==> src/rtl/sevenseg_capture.sv <==
// Seven-segment pattern capture: debounces seg_in, decodes stable patterns 0-4/dash/error,
// and holds the result in a one-entry ready/valid buffer with overrun and error counters.
module sevenseg_capture #(
  parameter int unsigned STABLE_CYCLES = 4
) (
  input  logic       clk,
  input  logic       rst,
  input  logic [6:0] seg_in,
  input  logic       out_ready,
  output logic       out_valid,
  output logic [2:0] out_val,
  output logic       out_dash,
  output logic       out_err,
  output logic       overrun,
  output logic [7:0] err_count
);

  localparam int unsigned CNT_W = 8;
  localparam int unsigned SEG_W = 7;
  localparam logic [CNT_W-1:0] CNT_MAX    = CNT_W'(STABLE_CYCLES);
  localparam logic [CNT_W-1:0] CNT_ACCEPT = CNT_W'(STABLE_CYCLES - 1);
  localparam logic [CNT_W-1:0] ERR_SAT    = '1;

  typedef struct packed {
    logic [2:0] val;
    logic       dash;
    logic       err;
  } result_t;

  logic [SEG_W-1:0] seg_q, seg_d;
  logic [CNT_W-1:0] cnt_q, cnt_d;
  logic             valid_q, valid_d;
  result_t          res_q, res_d;
  logic             overrun_q, overrun_d;
  logic [CNT_W-1:0] err_cnt_q, err_cnt_d;

  logic    same_c;
  logic    accept_c;
  logic    blank_c;
  logic    load_c;
  logic    drop_c;
  result_t dec_c;

  // Pattern decode; only consulted on accept, when seg_in already equals seg_q.
  always_comb begin
    dec_c = '0;
    case (seg_q)
      7'b1111110: dec_c.val = 3'd0;
      7'b0110000: dec_c.val = 3'd1;
      7'b1101101: dec_c.val = 3'd2;
      7'b1111001: dec_c.val = 3'd3;
      7'b0110011: dec_c.val = 3'd4;
      7'b0000001: begin
        dec_c.val  = 3'd7;
        dec_c.dash = 1'b1;
      end
      default:    dec_c.err = 1'b1;
    endcase
  end

  // Stability counter, accept detection and output buffer next-state.
  always_comb begin
    seg_d     = seg_in;
    cnt_d     = '0;
    valid_d   = valid_q;
    res_d     = res_q;
    overrun_d = overrun_q;
    err_cnt_d = err_cnt_q;

    same_c   = (seg_in == seg_q);
    accept_c = same_c && (cnt_q == CNT_ACCEPT);
    blank_c  = (seg_q == SEG_W'(0));
    load_c   = accept_c && !blank_c && (!valid_q || out_ready);
    drop_c   = accept_c && !blank_c && valid_q && !out_ready;

    if (same_c) begin
      cnt_d = (cnt_q >= CNT_MAX) ? CNT_MAX : cnt_q + CNT_W'(1);
    end

    if (load_c) begin
      valid_d = 1'b1;
      res_d   = dec_c;
    end else if (valid_q && out_ready) begin
      valid_d = 1'b0;
    end

    if (drop_c) begin
      overrun_d = 1'b1;
    end

    // Dropped error patterns still count.
    if (accept_c && !blank_c && dec_c.err && (err_cnt_q != ERR_SAT)) begin
      err_cnt_d = err_cnt_q + CNT_W'(1);
    end
  end

  always_ff @(posedge clk) begin
    if (rst) begin
      seg_q     <= '0;
      cnt_q     <= '0;
      valid_q   <= 1'b0;
      res_q     <= '0;
      overrun_q <= 1'b0;
      err_cnt_q <= '0;
    end else begin
      seg_q     <= seg_d;
      cnt_q     <= cnt_d;
      valid_q   <= valid_d;
      res_q     <= res_d;
      overrun_q <= overrun_d;
      err_cnt_q <= err_cnt_d;
    end
  end

  assign out_valid = valid_q;
  assign out_val   = res_q.val;
  assign out_dash  = res_q.dash;
  assign out_err   = res_q.err;
  assign overrun   = overrun_q;
  assign err_count = err_cnt_q;

endmodule

==> config.mk <==
export PLATFORM = ihp-sg13g2
export DESIGN_NAME = sevenseg_capture
export DESIGN_NICKNAME = d
export VERILOG_FILES = /design/src/rtl/sevenseg_capture.sv
export SDC_FILE = /design/constraint.sdc
export NUM_CORES = 1
export LEC_CHECK = 0
export ABC_AREA = 0
export ABC_CLOCK_PERIOD_IN_PS = 1700
export BUFFER_PORTS_ARGS = -buffer_cell sg13g2_buf_1
export CAP_MARGIN = 40
export CORE_MARGIN = 17
export CORE_UTILIZATION = 25
export CTS_CLUSTER_DIAMETER = 80
export DETAILED_ROUTE_END_ITERATION = 7
export GPL_TIMING_DRIVEN = 0
export SETUP_SLACK_MARGIN = 0.2
export SYNTH_ARGS = -nofsm -noshare
export SYNTH_HDL_FRONTEND = slang
export SYNTH_SLANG_ARGS = --single-unit
==> constraint.sdc <==
create_clock -name clk -period 1.7 [get_ports clk]
set_input_delay 0.34 -clock clk [delete_from_list [all_inputs] [get_ports clk]]
set_output_delay 0.34 -clock clk [all_outputs]
set_load 0.01 [all_outputs]
# == Word level (Yosys, flattened, before mapping) ==
# Cells that the tools add are included.
# totals
output_inout_bits,15
elab_cells,45
inputBits,10
ff_bits,30
# classes
n_eq_ne,9
add_sub_neg,2
bitwise,1
muxes,6
order_cmp,1
reduce_logical,17
# ops
op,n
== test 7 bit (second input constant),3
adder 8 x 1 -> 8 bit (second input constant),2
case mux 3 bit (5 select lines),1
== test 7 x 6 -> 1 bit (second input constant),2
== test 8 x 2 -> 1 bit (second input constant),1
>= comparator 8 x 3 -> 1 bit (second input constant),1
logical AND 1 bit,8
inequality test 8 bit (second input constant),1
== test 7 x 1 -> 1 bit (second input constant),1
== test 7 bit,1
zero test 7 bit,1
OR reduction 6 bit,1
2-to-1 mux 1 bit,4
zero test 1 bit,3
2-to-1 mux 3 bit,1
OR reduction 3 bit,1
nonzero test 2 bit,1
OR reduction 2 bit,1
logical OR 1 bit,1
NOT 1 bit,1

# == Logic depth before layout (Yosys ltp) ==
# depth
ltp_word,5
depth_mapped,8
ltp_nobuf,6

# == Least setup slack after synthesis ==
# OpenSTA, ideal clock, no wires.
# synth_path
kind,input-to-reg
startpoint,in seg_in[2]
endpoint,"reg err_cnt_q[2], in the netlist err_count[2]"
setup_slack_ps,327
arrival_time_ps,1255
path_buffers,0
required_time_ps,1582
setup_time_ps,118
stages,6
path_cell_list,xor2_1 nor4_2 nand4_1 a221oi_1 nand3_1 mux2_1
# synth_via
elab_chain_len,5
# synth_lines
item,line_no,text
from (decl),8,"input logic [6:0] seg_in,"
== test 7 bit,70,same_c = (seg_in == seg_q);
logical AND 1 bit,71,accept_c = same_c && (cnt_q == CNT_ACCEPT);
logical AND 1 bit (3 in series),92,if (accept_c && !blank_c && dec_c.err && (err_cnt_q != ERR_SAT)) begin
to (signal assigned),111,err_cnt_q <= err_cnt_d;
to (decl),35,"logic [CNT_W-1:0] err_cnt_q, err_cnt_d;"
# No other way between the ends.
# A chain may end at the register's enable or synchronous reset.

# == Final worst setup path ==
# layout_path
startpoint,reg seg_q[2]
endpoint,reg res_q (netlist bit out_val[0])
# layout_via
elab_chain_len,4
elab_cells_between_ends,12
classes_between,eq/ne: 6; mux: 1; reduce/logical: 5
# layout_lines
item,line_no,text
from (decl),30,"logic [SEG_W-1:0] seg_q, seg_d;"
from (signal assigned),106,seg_q <= seg_d;
branches (longest 4 deep; another with == test 7 x 1 -> 1 bit),--,
to (signal assigned),109,res_q <= res_d;
to (decl),33,"result_t res_q, res_d;"
# Several ways; the timed one is not identified.

==> results.yml <==
timing:
  setup_ws_ns: 0.275
  finalHoldViolations: 0
  setup_violations: 0
  period_share_pct: 83.8
  min_period_ns: 1.42
  finClkSkew_ns: 0.00346
  drv_fanout: 0
  max_slew.worst_pin.slew_ns: 0.229
  slew-limit-headroom_pct: 90.9
  holdWs_ns: 0.281
  rsz0062_at_grt: "false"
  drv_slew: 0
  fmax_ghz: 0.702
synth:
  synthCells: 158
  netlist_area_um2: 2770
  yosysMostFrequentCell: "dfrbpq_1"
  synth.avg_cell_area_um2: 17.5
  synth_top_cell_area_share_pct: 53.2
  ys_types: 34
  synth_seq_cells: 30
  synth_top_area_cell: "dfrbpq_1"
  synth_top_cells_by_count: "dfrbpq_1 (30), nand2_1 (14), nor2b_1 (13), a21oi_1 (11), nor2_1 (11)"
  synthTopCellsByArea: "dfrbpq_1 (53%), xor2_1 (4.7%), nor2b_1 (4.3%), nand2_1 (3.7%), a21oi_1 (3.6%)"
  synth_warnings: 1
  ys.flop_type: "dfrbpq_1"
  yosysSeqAreaShare_pct: 53.2
pwr:
  leakagePower_uw: 0.455
  ir_drop_mv: 5.58
  power_density_nw_per_um2: 409
placed_design:
  port_buffers: 23
  dp_hpwl_mm: 3.50
  place_ws_ns: -0.00298
  numPlacedInstances: 219
  place_congestion: 0.438
worst_hold_path:
  hp-class: "input port to register"
detailed_routing:
  drt-initial-drc-count: 98
  drcViolationCount: 0
  drt-total-wl_mm: 4.59
  vias: 1177
  postRouteAntennaNets: 0
  avgViaCountPerCell: 5.01
  drt_first_pass_iters: 4
  wire_per_inst_um: 19.5
finish:
  multi_input_area_um2: 1210
  drive_gt1_share_pct: 11.9
  layout-area-overhead-vs-synth_pct: 24.5
  nFillCells: 744
  diodes: 0
  fin_nets: 245
  layoutNonFillerInstCount: 235
  seqCellArea_um2: 1470
setup_path:
  critPathMostFrequentCell: "buf_4"
  worstPathArrival_ns: 1.52
  critPathLaunchType: "register"
  critPathKind: "register to register"
  cp_slowest_stage_delay_ns: 0.24
  cp_slowest_cell: "dfrbpq_1"
  critPathRequiredTime_ns: 1.80
  crit_chain: "xor2_1 > nor4_2 > nand4_1 > buf_4 > buf_4 > nand2b_2 > or4_1 > a21oi_1"
  cp-end-kind: "register"
  cp_max_fo: 8
outcome:
  status: "complete, no violations"
die:
  die_y_um: 139
  die_x_um: 139
  tap_cells: 0
  initial_core_util_pct: 25.9
  coreArea_um2: 10700
  std_cell_rows: 27
  die-area_um2: 19400
  io-pin-count: 25
global_routing:
  grt_pass1_wl_mm: 7.52
  grtUsageTotal_pct: 3.67
  grt_pass1_vias: 1236
  grt_max_degree: 9
  overflow: 0
  antenna_found_initial: 0
cts:
  cts-root-buf: "buf_4"
  tritoncts: "built"
  cts.clk_slew.worst_paths_ns: 0.04
  numCtsBuffers: 9
  htree_levels: 3
  cts_buffer_depth: 2
  clkLatencyLatePin_ns: 0.22
  cts.sinks: 30
  cts_hold_buf: 0
flow_run:
  max_cap_violations: 0
## flip-flops by register name, summed over array words and instances, names as in the netlist
register and flops:
seg_q 7, out_err 1, out_valid 1, overrun 1, out_val 3, out_dash 1, err_count 8, cnt_q 8
## path summary, 6_finish.rpt
| kind | start | endpoint | slack [ns] | cells past startpoint |
|---|---|---|---|---|
| worst max-delay path | seg_q[2] | out_val[0] | 0.28 | 8 |
| worst min-delay path | seg_in[3] | seg_q[3] | 0.28 | 2 |
| worst max register to register | seg_q[2] | out_val[0] | 0.28 | 8 |
| worst min register to register | out_val[0] | out_val[0] | 0.29 | 2 |
## layout by cell type (no fill, tap or decap), types with 5 or more instances in the layout
master    synthesis  final
buf_4             2     12
tiehi             1     30
a21oi_1          11     11
xor2_1            9      9
buf_1             3     32
inv_1             8     10
nand2_1          14     14
tielo             1      5
nand3_1           5      5
nor3_1            6      6
nand4_1           7      7
and2_1            5      5
nor2b_1          13     13
nor2_1           11     10
dfrbpq_1         30     28
## metal layers
metal   routed length (um)  GRT usage [%]  up-vias  share of wire [%]
Metal1                   -              -      687                  -
Metal2                2760           9.78      482                 60
Metal3                1770           5.42        8                 39
Metal4                  55              0        0                1.2
Metal5                   0              0        -                  0
## area by class of cell
cell class	instances	area share (%)
Buffer	5	1.48
Multi-Input combinational cell	113	35.2
Clock inverter	2	0.316
Inverter	8	1.27
Timing Repair Buffer	33	7.75
Clock buffer	9	3.80
Sequential cell	30	42.8
Tie cell	35	7.38
## critical path, delay by kind of cell (launching register included)
family | cells | cell delay, ns
simple gates | 4 | 0.66
compound gates | 1 | 0.07
xor+xnor | 1 | 0.13
buf+inv | 2 | 0.20
flops | 1 | 0.24
## cell families (layout without fill, tap and decap cells)
kind of cell / Yosys count / in the layout / share of synthesized area, %
AND/OR/NAND/NOR: 81 / 81 / 28.5
flip-flops: 30 / 30 / 53.2
AO/OA/AOI/OAI: 19 / 19 / 7.15
buffers and inverters: 13 / 57 / 3.41
XOR/XNOR: 10 / 10 / 5.25
multiplexers: 3 / 3 / 1.97
other: 2 / 35 / 0.525
## where the power goes
part	switching [uW]	internal (uW)
Combinational	39.3	27.9
Sequential	9.99	965
Clock	168	196
## metrics by stage
stage	setup TNS [ns]	instance area, um^2	utilization, %	power (uW)
after floorplan	0	3000	-	1030
after global placement	0	3170	29.7	1040
after detailed placement	-0.00298	3210	30.0	1050
after CTS	0	3380	31.7	1420
after global routing	0	3440	32.2	1470
final	0	3440	32.2	1410
## what timing repair did
| action | CTS | global route |
|---|---|---|
| gates resized for setup | 3 | 7 |
| setup endpoints to repair | 11 | 10 |
| pin swaps | 0 | 4 |
| setup buffers | 3 | 2 |
(Power assumes the default switching activity.)
